<file path="config.mk">
export PLATFORM = ihp-sg13g2
export DESIGN_NAME = mem_stage_lsu_flat
export DESIGN_NICKNAME = d
export VERILOG_FILES = /design/src/rtl/mem_stage_lsu_pkg.sv /design/src/rtl/mem_stage_lsu_if.sv /design/src/rtl/mem_stage_lsu_load_align.sv /design/src/rtl/mem_stage_lsu.sv /design/src/flat_wrapper.sv
export SDC_FILE = /design/constraint.sdc
export NUM_CORES = 1
export LEC_CHECK = 0
export ABC_AREA = 1
export BUFFER_PORTS_ARGS = -buffer_cell sg13g2_buf_1
export CORE_MARGIN = 25
export CORE_UTILIZATION = 41
export CTS_CLUSTER_SIZE = 5
export DETAILED_ROUTE_END_ITERATION = 8
export GPL_TIMING_DRIVEN = 1
export HOLD_SLACK_MARGIN = 0.1
export PLACE_DENSITY = 0.66
export SLEW_MARGIN = 20
export SYNTH_ARGS = -nofsm -noshare
export SYNTH_HDL_FRONTEND = slang
export SYNTH_SLANG_ARGS = --single-unit
</file>
<file path="constraint.sdc">
create_clock -name clk -period 2.4 [get_ports clk]
set_input_delay 0.24 -clock clk [delete_from_list [all_inputs] [get_ports clk]]
set_output_delay 0.24 -clock clk [all_outputs]
set_load 0.1 [all_outputs]
</file>
<file path="src/rtl/mem_stage_lsu_pkg.sv">
// Shared types and helpers for the MEM-stage load/store unit.
// State encoding, default memory size and byte extension.
package lsu_pkg;

    typedef enum logic [1:0] {
        IDLE   = 2'd0,
        ACC_LO = 2'd1,
        ACC_HI = 2'd2
    } lsu_state_e;

    localparam int MEM_BYTES_DEF = 512;

    function automatic logic [15:0] ext_byte(
        input logic [7:0] b,
        input logic       sgn
    );
        return {{8{b[7] & sgn}}, b};
    endfunction

endpackage

</file>
<file path="src/rtl/mem_stage_lsu_if.sv">
// EX/MEM request and writeback response bundle of the LSU.
// master = pipeline side, slave = LSU.
interface mem_stage_lsu_if #(
    parameter int ADDR_W = 16,
    parameter int DATA_W = 16,
    parameter int RD_W   = 3
) ();

    logic              req_valid;
    logic              req_ready;
    logic              req_we;
    logic              req_byte;
    logic              req_signed;
    logic [ADDR_W-1:0] req_addr;
    logic [DATA_W-1:0] req_wdata;
    logic [RD_W-1:0]   req_rd;

    logic              resp_valid;
    logic [DATA_W-1:0] resp_rdata;
    logic [RD_W-1:0]   resp_rd;
    logic              resp_err;

    modport master (
        output req_valid, req_we, req_byte, req_signed,
        output req_addr, req_wdata, req_rd,
        input  req_ready,
        input  resp_valid, resp_rdata, resp_rd, resp_err
    );

    modport slave (
        input  req_valid, req_we, req_byte, req_signed,
        input  req_addr, req_wdata, req_rd,
        output req_ready,
        output resp_valid, resp_rdata, resp_rd, resp_err
    );

endinterface

</file>
<file path="src/rtl/mem_stage_lsu_load_align.sv">
// Merges captured load bytes and applies byte-load extension.
// Purely combinational; fed by the top-level capture register.
module lsu_load_align
    import lsu_pkg::*;
#(
    parameter int DATA_W = 16
) (
    input  logic              hi_i,
    input  logic              byte_i,
    input  logic              sgn_i,
    input  logic [7:0]        lo_i,
    input  logic [DATA_W-1:0] dm_i,
    output logic [DATA_W-1:0] rdata_o
);

    always_comb begin
        rdata_o = dm_i;
        unique case (1'b1)
            byte_i:  rdata_o = ext_byte(dm_i[7:0], sgn_i);
            hi_i:    rdata_o = {dm_i[7:0], lo_i};
            default: rdata_o = dm_i;
        endcase
    end

endmodule

</file>
<file path="src/rtl/mem_stage_lsu.sv">
// MEM-stage load/store unit: range check, misaligned split,
// DataMemory sequencing and single-pulse writeback response.
module mem_stage_lsu
    import lsu_pkg::*;
#(
    parameter int ADDR_W    = 16,
    parameter int DATA_W    = 16,
    parameter int MEM_BYTES = MEM_BYTES_DEF,
    parameter int RD_W      = 3,
    parameter bit SPLIT_EN  = 1'b1
) (
    input  logic              clk,
    input  logic              rst_n,
    mem_stage_lsu_if.slave    lsu_if,
    output logic              dm_enable,
    output logic [ADDR_W-1:0] dm_address,
    output logic [DATA_W-1:0] dm_data_in,
    output logic              dm_MemWrite,
    output logic              dm_MemRead,
    output logic              dm_byte_enable,
    input  logic [DATA_W-1:0] dm_data_out
);

    localparam logic [ADDR_W:0] LIMIT = (ADDR_W+1)'(MEM_BYTES);
    localparam logic [ADDR_W:0] ONE_X = (ADDR_W+1)'(1);

    lsu_state_e        state_q;
    logic [ADDR_W-1:0] addr_q;
    logic [DATA_W-1:0] wdata_q;
    logic [RD_W-1:0]   rd_q;
    logic              we_q;
    logic              byte_q;
    logic              sgn_q;
    logic              split_q;
    logic [7:0]        lo_q;

    logic              dm_enable_q;
    logic [ADDR_W-1:0] dm_address_q;
    logic [DATA_W-1:0] dm_data_in_q;
    logic              dm_we_q;
    logic              dm_re_q;
    logic              dm_byte_q;

    logic              resp_valid_q;
    logic [DATA_W-1:0] resp_rdata_q;
    logic [RD_W-1:0]   resp_rd_q;
    logic              resp_err_q;

    logic [ADDR_W:0]   addr_x;
    logic              misal;
    logic              range_err;
    logic              req_err;
    logic              split_d;
    logic              narrow_d;
    logic [DATA_W-1:0] ld_data;

    assign lsu_if.req_ready = (state_q == IDLE);

    // Extra MSB keeps addr+1 from wrapping during the range check.
    assign addr_x    = {1'b0, lsu_if.req_addr};
    assign misal     = !lsu_if.req_byte && lsu_if.req_addr[0];
    assign range_err = (addr_x >= LIMIT)
                    || (!lsu_if.req_byte && (addr_x + ONE_X >= LIMIT));
    assign req_err   = range_err || (misal && !SPLIT_EN);
    assign split_d   = misal && SPLIT_EN;
    assign narrow_d  = lsu_if.req_byte || split_d;

    lsu_load_align #(
        .DATA_W (DATA_W)
    ) u_align (
        .hi_i    (state_q == ACC_HI),
        .byte_i  (byte_q),
        .sgn_i   (sgn_q),
        .lo_i    (lo_q),
        .dm_i    (dm_data_out),
        .rdata_o (ld_data)
    );

    always_ff @(posedge clk or negedge rst_n) begin
        if (!rst_n) begin
            state_q      <= IDLE;
            addr_q       <= '0;
            wdata_q      <= '0;
            rd_q         <= '0;
            we_q         <= 1'b0;
            byte_q       <= 1'b0;
            sgn_q        <= 1'b0;
            split_q      <= 1'b0;
            lo_q         <= '0;
            dm_enable_q  <= 1'b0;
            dm_address_q <= '0;
            dm_data_in_q <= '0;
            dm_we_q      <= 1'b0;
            dm_re_q      <= 1'b0;
            dm_byte_q    <= 1'b0;
            resp_valid_q <= 1'b0;
            resp_rdata_q <= '0;
            resp_rd_q    <= '0;
            resp_err_q   <= 1'b0;
        end else begin
            dm_enable_q  <= 1'b0;
            dm_address_q <= '0;
            dm_data_in_q <= '0;
            dm_we_q      <= 1'b0;
            dm_re_q      <= 1'b0;
            dm_byte_q    <= 1'b0;
            resp_valid_q <= 1'b0;
            resp_rdata_q <= '0;
            resp_rd_q    <= '0;
            resp_err_q   <= 1'b0;
            unique case (state_q)
                IDLE: begin
                    if (lsu_if.req_valid && req_err) begin
                        resp_valid_q <= 1'b1;
                        resp_err_q   <= 1'b1;
                        resp_rd_q    <= lsu_if.req_rd;
                    end else if (lsu_if.req_valid) begin
                        addr_q       <= lsu_if.req_addr;
                        wdata_q      <= lsu_if.req_wdata;
                        rd_q         <= lsu_if.req_rd;
                        we_q         <= lsu_if.req_we;
                        byte_q       <= lsu_if.req_byte;
                        sgn_q        <= lsu_if.req_signed;
                        split_q      <= split_d;
                        dm_enable_q  <= 1'b1;
                        dm_address_q <= lsu_if.req_addr;
                        dm_data_in_q <= narrow_d
                            ? {{(DATA_W-8){1'b0}}, lsu_if.req_wdata[7:0]}
                            : lsu_if.req_wdata;
                        dm_we_q      <= lsu_if.req_we;
                        dm_re_q      <= !lsu_if.req_we;
                        dm_byte_q    <= narrow_d;
                        state_q      <= ACC_LO;
                    end
                end
                ACC_LO: begin
                    lo_q <= dm_data_out[7:0];
                    if (split_q) begin
                        dm_enable_q  <= 1'b1;
                        dm_address_q <= addr_q + ADDR_W'(1);
                        dm_data_in_q <= {{(DATA_W-8){1'b0}}, wdata_q[15:8]};
                        dm_we_q      <= we_q;
                        dm_re_q      <= !we_q;
                        dm_byte_q    <= 1'b1;
                        state_q      <= ACC_HI;
                    end else begin
                        resp_valid_q <= 1'b1;
                        resp_rd_q    <= rd_q;
                        resp_rdata_q <= we_q ? '0 : ld_data;
                        state_q      <= IDLE;
                    end
                end
                ACC_HI: begin
                    resp_valid_q <= 1'b1;
                    resp_rd_q    <= rd_q;
                    resp_rdata_q <= we_q ? '0 : ld_data;
                    state_q      <= IDLE;
                end
                default: state_q <= IDLE;
            endcase
        end
    end

    assign dm_enable         = dm_enable_q;
    assign dm_address        = dm_address_q;
    assign dm_data_in        = dm_data_in_q;
    assign dm_MemWrite       = dm_we_q;
    assign dm_MemRead        = dm_re_q;
    assign dm_byte_enable    = dm_byte_q;
    assign lsu_if.resp_valid = resp_valid_q;
    assign lsu_if.resp_rdata = resp_rdata_q;
    assign lsu_if.resp_rd    = resp_rd_q;
    assign lsu_if.resp_err   = resp_err_q;

endmodule

</file>
<file path="src/flat_wrapper.sv">
// flat-port wrapper written by rule: the top's interface ports become plain ports
module mem_stage_lsu_flat import lsu_pkg::*;
#(
    parameter int ADDR_W    = 16,
    parameter int DATA_W    = 16,
    parameter int MEM_BYTES = MEM_BYTES_DEF,
    parameter int RD_W      = 3,
    parameter bit SPLIT_EN  = 1'b1
)
  (clk, rst_n, dm_enable, dm_address, dm_data_in, dm_MemWrite, dm_MemRead, dm_byte_enable, dm_data_out, lsu_if_req_valid, lsu_if_req_we, lsu_if_req_byte, lsu_if_req_signed, lsu_if_req_addr, lsu_if_req_wdata, lsu_if_req_rd, lsu_if_req_ready, lsu_if_resp_valid, lsu_if_resp_rdata, lsu_if_resp_rd, lsu_if_resp_err);
  mem_stage_lsu_if #(.ADDR_W(ADDR_W), .DATA_W(DATA_W), .RD_W(RD_W)) lsu_if_i ();
  input  logic clk;
  input  logic rst_n;
  output logic dm_enable;
  output logic [ADDR_W-1:0] dm_address;
  output logic [DATA_W-1:0] dm_data_in;
  output logic dm_MemWrite;
  output logic dm_MemRead;
  output logic dm_byte_enable;
  input  logic [DATA_W-1:0] dm_data_out;
  input wire logic [$bits(lsu_if_i.req_valid)-1:0] lsu_if_req_valid;
  input wire logic [$bits(lsu_if_i.req_we)-1:0] lsu_if_req_we;
  input wire logic [$bits(lsu_if_i.req_byte)-1:0] lsu_if_req_byte;
  input wire logic [$bits(lsu_if_i.req_signed)-1:0] lsu_if_req_signed;
  input wire logic [$bits(lsu_if_i.req_addr)-1:0] lsu_if_req_addr;
  input wire logic [$bits(lsu_if_i.req_wdata)-1:0] lsu_if_req_wdata;
  input wire logic [$bits(lsu_if_i.req_rd)-1:0] lsu_if_req_rd;
  output wire logic [$bits(lsu_if_i.req_ready)-1:0] lsu_if_req_ready;
  output wire logic [$bits(lsu_if_i.resp_valid)-1:0] lsu_if_resp_valid;
  output wire logic [$bits(lsu_if_i.resp_rdata)-1:0] lsu_if_resp_rdata;
  output wire logic [$bits(lsu_if_i.resp_rd)-1:0] lsu_if_resp_rd;
  output wire logic [$bits(lsu_if_i.resp_err)-1:0] lsu_if_resp_err;
  assign lsu_if_i.req_valid = lsu_if_req_valid;
  assign lsu_if_i.req_we = lsu_if_req_we;
  assign lsu_if_i.req_byte = lsu_if_req_byte;
  assign lsu_if_i.req_signed = lsu_if_req_signed;
  assign lsu_if_i.req_addr = lsu_if_req_addr;
  assign lsu_if_i.req_wdata = lsu_if_req_wdata;
  assign lsu_if_i.req_rd = lsu_if_req_rd;
  assign lsu_if_req_ready = lsu_if_i.req_ready;
  assign lsu_if_resp_valid = lsu_if_i.resp_valid;
  assign lsu_if_resp_rdata = lsu_if_i.resp_rdata;
  assign lsu_if_resp_rd = lsu_if_i.resp_rd;
  assign lsu_if_resp_err = lsu_if_i.resp_err;
  mem_stage_lsu #(.ADDR_W(ADDR_W), .DATA_W(DATA_W), .MEM_BYTES(MEM_BYTES), .RD_W(RD_W), .SPLIT_EN(SPLIT_EN)) u_core (.clk(clk), .rst_n(rst_n), .lsu_if(lsu_if_i), .dm_enable(dm_enable), .dm_address(dm_address), .dm_data_in(dm_data_in), .dm_MemWrite(dm_MemWrite), .dm_MemRead(dm_MemRead), .dm_byte_enable(dm_byte_enable), .dm_data_out(dm_data_out));
endmodule
</file>
==> results of run 1 <==
## registers in the layout, indices dropped and copies added, names as in the netlist, 3 cells and up
register and count:
u_core.addr_q 16, u_core.wdata_q 8, u_core.dm_address 16, u_core.lsu_if.resp_rdata 16, u_core.lsu_if.resp_rd 3, u_core.lo_q 8
u_core.rd_q 3, u_core.dm_data_in 16
## synthesized netlist by cell type, drive strengths merged
master / n / area share, %
dfrbpq: 98 / 69
nand2: 60 / 6.4
nor2: 43 / 4.5
inv: 40 / 3.1
o21ai: 36 / 4.7
buf: 13 / 1.4
nand3: 11 / 1.4
mux2: 10 / 2.6
a221oi: 8 / 1.7
a22oi: 8 / 1.2
nor3: 8 / 1.4
nor2b: 6 / 0.83
a21oi: 5 / 0.65
nand4: 3 / 0.47
and2: 2 / 0.26
and3: 1 / 0.18
and4: 1 / 0.21
nand2b: 1 / 0.13
nor4: 1 / 0.16
## per-stage QoR
stage | total power, mW | instance area, um2 | hold slack, ns | setup WS (ns)
finish | 3.43 | 8880 | 0.112 | 0.785
global route | 3.55 | 8880 | 0.105 | 0.577
CTS | 3.46 | 8880 | 0.100 | 0.797
detailed placement | 2.49 | 7950 | 0.281 | 0.791
global placement | 2.49 | 7950 | 0.278 | 0.807
floorplan | 2.42 | 6980 | 0.264 | 0.676
## logic make-up (layout without fill, tap and decap cells)
kind of cell	after synthesis	after routing	synth area share (%)
flops	98	98	68.8
compound gates	57	57	8.24
mux	10	10	2.60
simple gates	137	137	15.9
buf+inv	53	246	4.50
## worst min path at each step
stage	start	end	slack, ns
2_1_floorplan	u_core.addr_q[11]	u_core.addr_q[11]	0.26
4_1_cts	dm_data_out[1]	u_core.lsu_if.resp_rdata[1]	0.10
5_1_grt	dm_data_out[5]	u_core.lsu_if.resp_rdata[5]	0.11
6_report	lsu_if_req_addr[7]	u_core.addr_q[7]	0.11
3_5_place_dp	u_core.addr_q[11]	u_core.addr_q[11]	0.28
3_3_place_gp	u_core.addr_q[11]	u_core.addr_q[11]	0.28
## what timing repair did
| action | CTS | global route |
|---|---|---|
| setup endpoints to repair | 0 | 0 |
| hold buffers | 28 | 0 |
| setup buffers | 0 | 0 |
| endpoints found under the hold margin | 44 | 0 |
## critical path, cell delays in order (launching register included)
cell and delay (ns):
dfrbpq_1 0.20, nand2_2 0.09, nor3_2 0.14, nand4_1 0.26, nor3_2 0.16, nand4_1 0.24, nor3_2 0.20, nand2_2 0.09
nand2_2 0.04, nor2b_2 0.08
## metal layers
layer / share of wire [%] / vias up / track usage, %
Metal1: - / 1614 / -
Metal2: 53 / 1382 / 14.7
Metal3: 46 / 26 / 9.94
Metal4: 0.52 / 4 / 0
Metal5: 0.083 / - / 0
## power by group through the flow
stage                     sequential (mW)  combinational [mW]  clock (mW)
after floorplan                      2.32              0.0921           0
after global placement               2.31               0.181           0
after detailed placement             2.31               0.186           0
after CTS                            2.28               0.216       0.959
after global routing                 2.29               0.243        1.02
final                                2.28               0.215       0.932
## final cells by class
class / count / area, um2 / share of cell area [%]
clock buffers: 17 / 392 / 4.41
clock inverters: 14 / 76.2 / 0.858
inverters: 40 / 220 / 2.47
multi-input cells: 204 / 1870 / 21.0
flip-flops and latches: 98 / 4800 / 54.1
repair buffers: 175 / 1520 / 17.2
==> out/qor.txt, run 1 <==
row count: 34
max_cap viols: 0
Worst Skew: 0.00522 ns
P_int: 2.87 mW
sequential share of the synthesized area: 68.8%
r2r startpoint: u_core.addr_q[0]
Flop pwr share: 66.6%
worst rel slew slack: 82.5%
worst-path fanout max: 4
clock buffer depth: 2
drt via density: 5.52
Die Y-Extent: 180 um
area grow syn2layout: 27.2%
drt pass-1 iters: 4
Net Switching: 0.557 mW
Mapped Area: 0.00698 mm2
GRT Total Usage: 6.04%
Comb power frac: 6.3%
Reg clk slew, reported paths: 0.04 ns
CTS root buf: buf_4
share of post-route cells with drive strength above 1: 4.56%
non-filler cells, final: 548
Sink Count: 98
CP Data Required Time: 2.62 ns
port bufs: 114
DP HPWL: 11200 um
leakage power: 540 nW
Clk pwr share: 27.2%
Slew Limit Fails: 0
r2r endpoint: u_core.dm_address[15]
drt drc: 0
Fill cells: 896
status: complete, but fails checks
# setup viols final: 0
cts bufs inserted: 17
Metal3 wire len: 6640 um
syn nets: 412
CTS H-tree depth: 4
cells after synthesis: 355
warnings from Yosys: 1
WL Metal2: 7720 um
initial antenna violation count: 0
placed cells: 489
R2R Setup Slk: 0.78 ns
# Taps: 0
Distinct cells, synth: 23
worst setup path start: u_core.addr_q[0]
CP endpoint kind: flip-flop
Seq cells post-synth: 98
Clock Latency Late Sink: 0.34 ns
total gr overflow: 0
Hold Fails Final Rpt: 0
crit path kind: flip-flop to flip-flop
Fmax achieved: 619 MHz
WL/cell: 26.4 um
final core occ: 53.3%
failing checks: fanout limit
post-cts resize count: 0
number of diodes: 0
Metal4 routed WL: 75 um
DIE AREA: 0.0326 mm2
worst vdd ir: 3040 uV
Net count, final: 593
Startpoint Class: flip-flop
power density over the cells: 387 mW/mm2
Total Wirelength: 14500 um
Tmin final: 1.62 ns
DRT iter0 DRCs: 183
largest net degree at the start of global routing: 17
first-pass GRT wire length: 22300 um
part of the cycle the worst path needs: 67.3%
io pins: 115
core area: 0.0167 mm2
worst hold path type: primary input to flip-flop
routability cong.: 0.532
crit path capture: u_core.dm_address[15]
die width: 180 um
Reg2Reg Depth: 9
starting density of the core: 41.9%
most frequent cells in the layout: buf_1 (147), dfrbpq_1 (98), nand2_1 (57), inv_1 (53), nor2_1 (43)
hold depth: 3
vias in the first global route: 3269
Net Sw Frac: 16.2%
CTS tree: built
synthesized area per cell: 19.7 um2
critical path arrival: 1.83 ns
DRT antenna net count: 0
RSZ-0062 raised after global routing: no
max-fanout violation count: 1
setup tns final: 0 ns
Vias: 3026
Worst-Margin Slew: 0.440 ns
most common cell after layout, fill and taps aside: buf_1
Power figures use the tool's default switching activity.
==> inputs of run 2 (changes only) <==
clock period = 1.53 ns   (was 2.4 ns; I/O delays follow)
==> run 2 against run 1 <==
  * Largest power group unchanged
  * Sequential share of layout area is 2.6 points lower
  * Sequential power rose by 57%
  * Via count rose by 4.9%
  * Register-to-register slack worse by 0.68 ns
  * The run still ends with fanout limit unresolved
  * Largest cell class unchanged
  * Design area increased by 5.0%
==> out/qor.txt, run 2 (same netlist as run 1, synthesis figures left out) <==
status: complete, but fails checks (unchanged)
failing checks: fanout limit (unchanged)
P_int: 4.55 mW (was 2.87 mW)
WL/cell: 26.3 um (was 26.4 um)
most common cell after layout, fill and taps aside: buf_1 (unchanged)
number of diodes: 0 (unchanged)
Top Layer Used: Metal4 (was Metal5)
Net count, final: 624 (was 593)
Worst Skew: 0.00507 ns (was 0.00522 ns)
clock buffer depth: 2 (unchanged)
DP HPWL: 11400 um (was 11200 um)
Net Switching: 0.881 mW (was 0.557 mW)
io pins: 115 (unchanged)
share of post-route cells with drive strength above 1: 5.18% (was 4.56%)
max-fanout violation count: 1 (unchanged)
Comb power frac: 7.1% (was 6.3%)
total gr overflow: 0 (unchanged)
largest net degree at the start of global routing: 17 (unchanged)
port bufs: 114 (unchanged)
row count: 34 (unchanged)
max_cap viols: 0 (unchanged)
placed cells: 497 (was 489)
Metal4 routed WL: 242 um (was 75 um)
CP endpoint kind: flip-flop (unchanged)
worst slack at placement: 0.150 ns (was 0.791 ns)
Min Hold Slack: 0.157 ns (was 0.112 ns)
# Taps: 0 (unchanged)
RSZ-0062 raised after global routing: no (unchanged)
initial antenna violation count: 0 (unchanged)
CTS tree: built (unchanged)
part of the cycle the worst path needs: 92.9% (was 67.3%)
Reg clk slew, reported paths: 0.04 ns (about the same)
setup tns final: 0 ns (unchanged)
final core occ: 56.0% (was 53.3%)
DRT antenna net count: 0 (unchanged)
die width: 180 um (unchanged)
Worst-Margin Slew: 0.458 ns (was 0.440 ns)
Buf/Inv on CP: 5 (was 0)
Final Power: 5.43 mW (was 3.43 mW)
Top delay family on crit path: buffers and inverters (was simple AND/OR/NAND/NOR gates)
DIE AREA: 0.0326 mm2 (unchanged)
Sink Count: 98 (unchanged)
Vias: 3174 (was 3026)
area grow syn2layout: 33.6% (was 27.2%)
# setup viols final: 0 (unchanged)
cts bufs inserted: 17 (unchanged)
Flop pwr share: 66.0% (was 66.6%)
post-route cell area: 0.00932 mm2 (was 0.00888 mm2)
CP Data Required Time: 1.74 ns (was 2.62 ns)
core area: 0.0167 mm2 (unchanged)
crit path kind: flip-flop to flip-flop (unchanged)
Total Wirelength: 15200 um (was 14500 um)
Crit path largest cell delay: 0.42 ns (was 0.26 ns)
crit path cell chain: inv_1 -> nand2_1 -> inv_1 -> buf_1 -> buf_2 -> a221oi_1 -> dlygate4sd3_1 -> nor2_1 (was nand2_2 -> nor3_2 -> nand4_1 -> nor3_2 -> nand4_1 -> nor3_2 -> nand2_2 -> nand2_2 -> nor2b_2)
power density over the cells: 582 mW/mm2 (was 387 mW/mm2)
Slew Limit Fails: 0 (unchanged)
routability cong.: 0.540 (was 0.532)
worst-path fanout max: 8 (was 4)
worst hold path type: primary input to async pin (was primary input to flip-flop)
drt pass-1 iters: 4 (unchanged)
leakage power: 519 nW (was 540 nW)
critical path depth: 8 (was 9)
worst rel slew slack: 81.7% (was 82.5%)
Post-DP Area: 0.00802 mm2 (was 0.00795 mm2)
drt via density: 5.48 (was 5.52)
Setup WS post-layout: 0.109 ns (was 0.785 ns)
Metal3 wire len: 6800 um (was 6640 um)
slowest CP cell: dlygate4sd3_1 (was nand4_1)
Clk pwr share: 26.9% (was 27.2%)
CTS H-tree depth: 4 (unchanged)
first-pass GRT wire length: 23200 um (was 22300 um)
Reg2Reg Depth: 8 (was 9)
vias in the first global route: 3382 (was 3269)
most frequent cells in the layout: buf_1 (152), dfrbpq_1 (97), nand2_1 (57), inv_1 (53), dlygate4sd3_1 (51) (was buf_1 (147), dfrbpq_1 (98), nand2_1 (57), inv_1 (53), nor2_1 (43))
Tmin final: 1.42 ns (was 1.62 ns)
non-filler cells, final: 579 (was 548)
WL Metal2: 8200 um (was 7720 um)
Clock Latency Late Sink: 0.34 ns (about the same)
Fmax achieved: 704 MHz (was 619 MHz)
GRT Total Usage: 6.34% (was 6.04%)
starting density of the core: 41.9% (unchanged)
Hold Fails Final Rpt: 0 (unchanged)
Net Sw Frac: 16.2% (about the same)
drt drc: 0 (unchanged)
critical path arrival: 1.63 ns (was 1.83 ns)
Die Y-Extent: 180 um (unchanged)
CTS root buf: buf_4 (unchanged)
CP dominant cell by count: inv_1
Startpoint Class: flip-flop (unchanged)
DRT iter0 DRCs: 134 (was 183)
worst vdd ir: 3900 uV (was 3040 uV)
[run 2: worst register-to-register path: stages (launching register included)]
cell,delay [ns]
dfrbpq_1,0.18
inv_1,0.04
nand2_1,0.05
inv_1,0.11
buf_1,0.19
buf_2,0.16
a221oi_1,0.10
dlygate4sd3_1,0.42
nor2_1,0.05
[run 2: per-layer routing]
metal	GRT usage (%)	up-vias
Metal5	0	-
Metal4	0.176	0
Metal3	9.89	29
Metal2	16.0	1464
Metal1	-	1681
[run 2: layout make-up]
type / instances / area (um2)
Multi-Input combinational cell: 204 / 1870
Timing Repair Buffer: 206 / 1960
Clock buffer: 17 / 392
Clock inverter: 14 / 76.2
Inverter: 40 / 220
Fill cell: 883 / 7330
Sequential cell: 98 / 4800
[run 2: final timing paths]
kind | from | endpoint | slack (ns)
setup / recovery | u_core.state_q[0] | u_core.lsu_if.resp_rdata[15] | 0.11
hold / removal | rst_n | u_core.lsu_if.resp_rdata[13] | 0.16
setup reg to reg | u_core.state_q[0] | u_core.lsu_if.resp_rdata[15] | 0.11
hold reg to reg | u_core.addr_q[11] | u_core.addr_q[11] | 0.29
max in group asynchronous | rst_n | u_core.dm_MemWrite | 1.01
min in group clk | lsu_if_req_valid | u_core.lsu_if.resp_err | 0.16
[run 2: timing repair]
item / 4_1_cts / 5_1_grt
hold buffers: 51 / 0
endpoints found under the hold margin: 78 / 0
gates resized for setup: 0 / 2
endpoints found under the setup margin: 0 / 5
setup buffers: 0 / 0
[run 2: power groups by stage]
stage	registers, mW	clock network, mW	logic [mW]
CTS	3.58	1.50	0.384
finish	3.58	1.46	0.384
global placement	3.62	0	0.289
detailed placement	3.62	0	0.298
global route	3.59	1.59	0.424
floorplan	3.64	0	0.145
==> inputs of run 3 (changes only) <==
BUFFER_PORTS_ARGS = default   (was -buffer_cell sg13g2_buf_1)
DONT_BUFFER_PORTS = 1   (was default)
PLACE_DENSITY = default   (was 0.66)
==> run 3 against run 2 <==
  * Largest cell class unchanged
  * Sequential cell count unchanged
  * Count of clock-buffer cells in the layout unchanged
  * The run ends with hold timing, fanout limit unresolved
  * Clock power about the same
==> out/qor.txt, run 3 (same netlist as run 1, synthesis figures left out) <==
Clk pwr share: 27.1% (was 26.9%)
Worst-Margin Slew: 0.463 ns (was 0.458 ns)
final core occ: 50.3% (was 56.0%)
CP Data Required Time: 1.74 ns (about the same)
DIE AREA: 0.0326 mm2 (unchanged)
worst vdd ir: 4050 uV (was 3900 uV)
number of diodes: 0 (unchanged)
grt peak-use layer: Metal2 (unchanged)
Reg clk slew, reported paths: 0.04 ns (about the same)
first-pass GRT wire length: 21200 um (was 23200 um)
worst rel slew slack: 81.5% (was 81.7%)
Sink Count: 98 (unchanged)
cts bufs inserted: 17 (unchanged)
R2R Setup Slk: 0.12 ns (was 0.11 ns)
WL/cell: 32.0 um (was 26.3 um)
worst hold path type: primary input to async pin (unchanged)
Hold Fails Final Rpt: 98 (was 0)
Slew Limit Fails: 0 (unchanged)
setup tns final: 0 ns (unchanged)
Vias: 2691 (was 3174)
crit path cell chain: nand2_2 -> nor3_2 -> nand4_1 -> nor3_2 -> nand4_1 -> buf_2 -> nor3_2 -> nand2_2 -> nand2_2 -> nor2b_2 (was inv_1 -> nand2_1 -> inv_1 -> buf_1 -> buf_2 -> a221oi_1 -> dlygate4sd3_1 -> nor2_1)
CTS tree: built (unchanged)
Clock Latency Late Sink: 0.33 ns (was 0.34 ns)
total gr overflow: 0 (unchanged)
DRT antenna net count: 0 (unchanged)
max_cap viols: 0 (unchanged)
GRT Total Usage: 5.90% (was 6.34%)
io pins: 115 (unchanged)
Reg2Reg Depth: 10 (was 8)
DP HPWL: 10100 um (was 11400 um)
register area: 0.00480 mm2 (about the same)
critical path arrival: 1.63 ns (about the same)
crit path kind: flip-flop to flip-flop (unchanged)
drt pass-1 iters: 5 (was 4)
status: complete, but fails checks (unchanged)
Fmax achieved: 707 MHz (was 704 MHz)
RSZ-0062 raised after global routing: no (unchanged)
row count: 34 (unchanged)
Worst Skew: 0.00602 ns (was 0.00507 ns)
area of the multi-input gates: 0.00187 mm2 (unchanged)
drt drc: 0 (unchanged)
Comb power frac: 5.0% (was 7.1%)
drt via density: 6.02 (was 5.48)
worst-path fanout max: 4 (was 8)
# hold bufs at CTS: 48 (was 51)
Crit path largest cell delay: 0.20 ns (was 0.42 ns)
core area: 0.0167 mm2 (unchanged)
failing checks: hold timing, fanout limit (was fanout limit)
# Taps: 0 (unchanged)
clock buffer depth: 2 (unchanged)
DRT iter0 DRCs: 118 (was 134)
share of post-route cells with drive strength above 1: 6.94% (was 5.18%)
CTS H-tree depth: 4 (unchanged)
placed cells: 367 (was 497)
Net Switching: 0.815 mW (was 0.881 mW)
non-filler cells, final: 447 (was 579)
Net Sw Frac: 15.3% (was 16.2%)
Die Y-Extent: 180 um (unchanged)
Startpoint Class: flip-flop (unchanged)
Total Wirelength: 14300 um (was 15200 um)
Min Hold Slack: -0.0658 ns (was 0.157 ns)
part of the cycle the worst path needs: 92.4% (was 92.9%)
Metal2 Track Usage GR: 14.5% (was 16.0%)
r2r startpoint: u_core.addr_q[0] (was u_core.state_q[0])
max-fanout violation count: 1 (unchanged)
vias in the first global route: 2784 (was 3382)
P_int: 4.51 mW (was 4.55 mW)
starting density of the core: 41.9% (unchanged)
area grow syn2layout: 19.9% (was 33.6%)
Flop pwr share: 67.9% (was 66.0%)
Tmin final: 1.41 ns (was 1.42 ns)
Metal4 usage: 0.0675% (was 0.176%)
routability cong.: 0.554 (was 0.540)
port bufs: 0 (was 114)
r2r endpoint: u_core.dm_address[15] (was u_core.lsu_if.resp_rdata[15])
most frequent cells in the layout: dfrbpq_1 (98), nand2_1 (57), inv_1 (53), dlygate4sd3_1 (48), nor2_1 (42) (was buf_1 (152), dfrbpq_1 (97), nand2_1 (57), inv_1 (53), dlygate4sd3_1 (51))
initial antenna violation count: 0 (unchanged)
CP endpoint kind: flip-flop (unchanged)
leakage power: 573 nW (was 519 nW)
CTS root buf: buf_4 (unchanged)
die width: 180 um (unchanged)
Metal3 usage: 9.58% (was 9.89%)
largest net degree at the start of global routing: 99 (was 17)
# setup viols final: 0 (unchanged)
most common cell after layout, fill and taps aside: dfrbpq_1 (was buf_1)
power density over the cells: 636 mW/mm2 (was 582 mW/mm2)
slowest CP cell: dfrbpq_1 (was dlygate4sd3_1)
Net count, final: 492 (was 624)
Fill cells: 918 (was 883)
## run 3: changes by cell type in the layout (fill, tap and decap cells not counted)
| cell | delta |
|---|---|
| buf_4 | +3 |
| dlygate4sd3_1 | -3 |
| dfrbpq_2 | -1 |
| buf_8 | +1 |
| dfrbpq_1 | +1 |
| buf_2 | -2 |
| buf_1 | -131 |
## run 3: final cells by class
| class | count | area share (%) |
|---|---|---|
| flip-flops and latches | 98 | 57.4 |
| multi-input cells | 204 | 22.3 |
| repair buffers | 74 | 12.1 |
| clock buffers | 17 | 4.68 |
| inverters | 40 | 2.62 |
| clock inverters | 14 | 0.910 |
## run 3: per-stage QoR
stage | total power [mW] | cell area, um2 | setup WS (ns)
4_1_cts | 5.36 | 8360 | 0.115
5_1_grt | 5.49 | 8370 | 0.00507
6_report | 5.33 | 8370 | 0.116
3_5_place_dp | 3.83 | 7110 | 0.129
3_3_place_gp | 3.82 | 7110 | 0.195
2_1_floorplan | 3.79 | 6980 | 0.139
## run 3: how the worst max path moves through the flow
stage | slack, ns | to | startpoint | depth (start not counted)
floorplan | 0.14 | u_core.split_q | u_core.state_q[1] | 7
finish | 0.12 | u_core.dm_address[15] | u_core.addr_q[0] | 10
global route | 0.005 | u_core.dm_address[15] | u_core.addr_q[0] | 10
global placement | 0.20 | u_core.dm_data_in[12] | lsu_if_req_addr[5] | 9
CTS | 0.12 | u_core.dm_address[15] | u_core.addr_q[0] | 9
detailed placement | 0.13 | u_core.dm_address[15] | u_core.addr_q[0] | 9
## run 3: timing repair
| action | in CTS | in global routing |
|---|---|---|
| hold endpoints to repair | 178 | 87 |
| setup buffers | 0 | 1 |
| endpoints found under the setup margin | 0 | 1 |
| gates resized for setup | 0 | 0 |
## run 3: critical path: cells and delay by family (launching register included)
family | cells | cell delay [ns]
buffers and inverters | 1 | 0.11
DFF | 1 | 0.20
and+or+nand+nor | 9 | 0.98
## run 3: metal layers
| metal | wire length [um] | up-vias |
|---|---|---|
| Metal5 | 0 | - |
| Metal2 | 7540 | 1240 |
| Metal1 | - | 1415 |
| Metal3 | 6580 | 36 |
| Metal4 | 185 | 0 |
## run 3: power groups by stage
stage               logic (mW)  clock network [mW]  registers (mW)
global route             0.294                1.58            3.62
finish                   0.266                1.45            3.61
floorplan                0.145                   0            3.64
detailed placement       0.179                   0            3.65
CTS                      0.266                1.48            3.61
global placement         0.173                   0            3.65
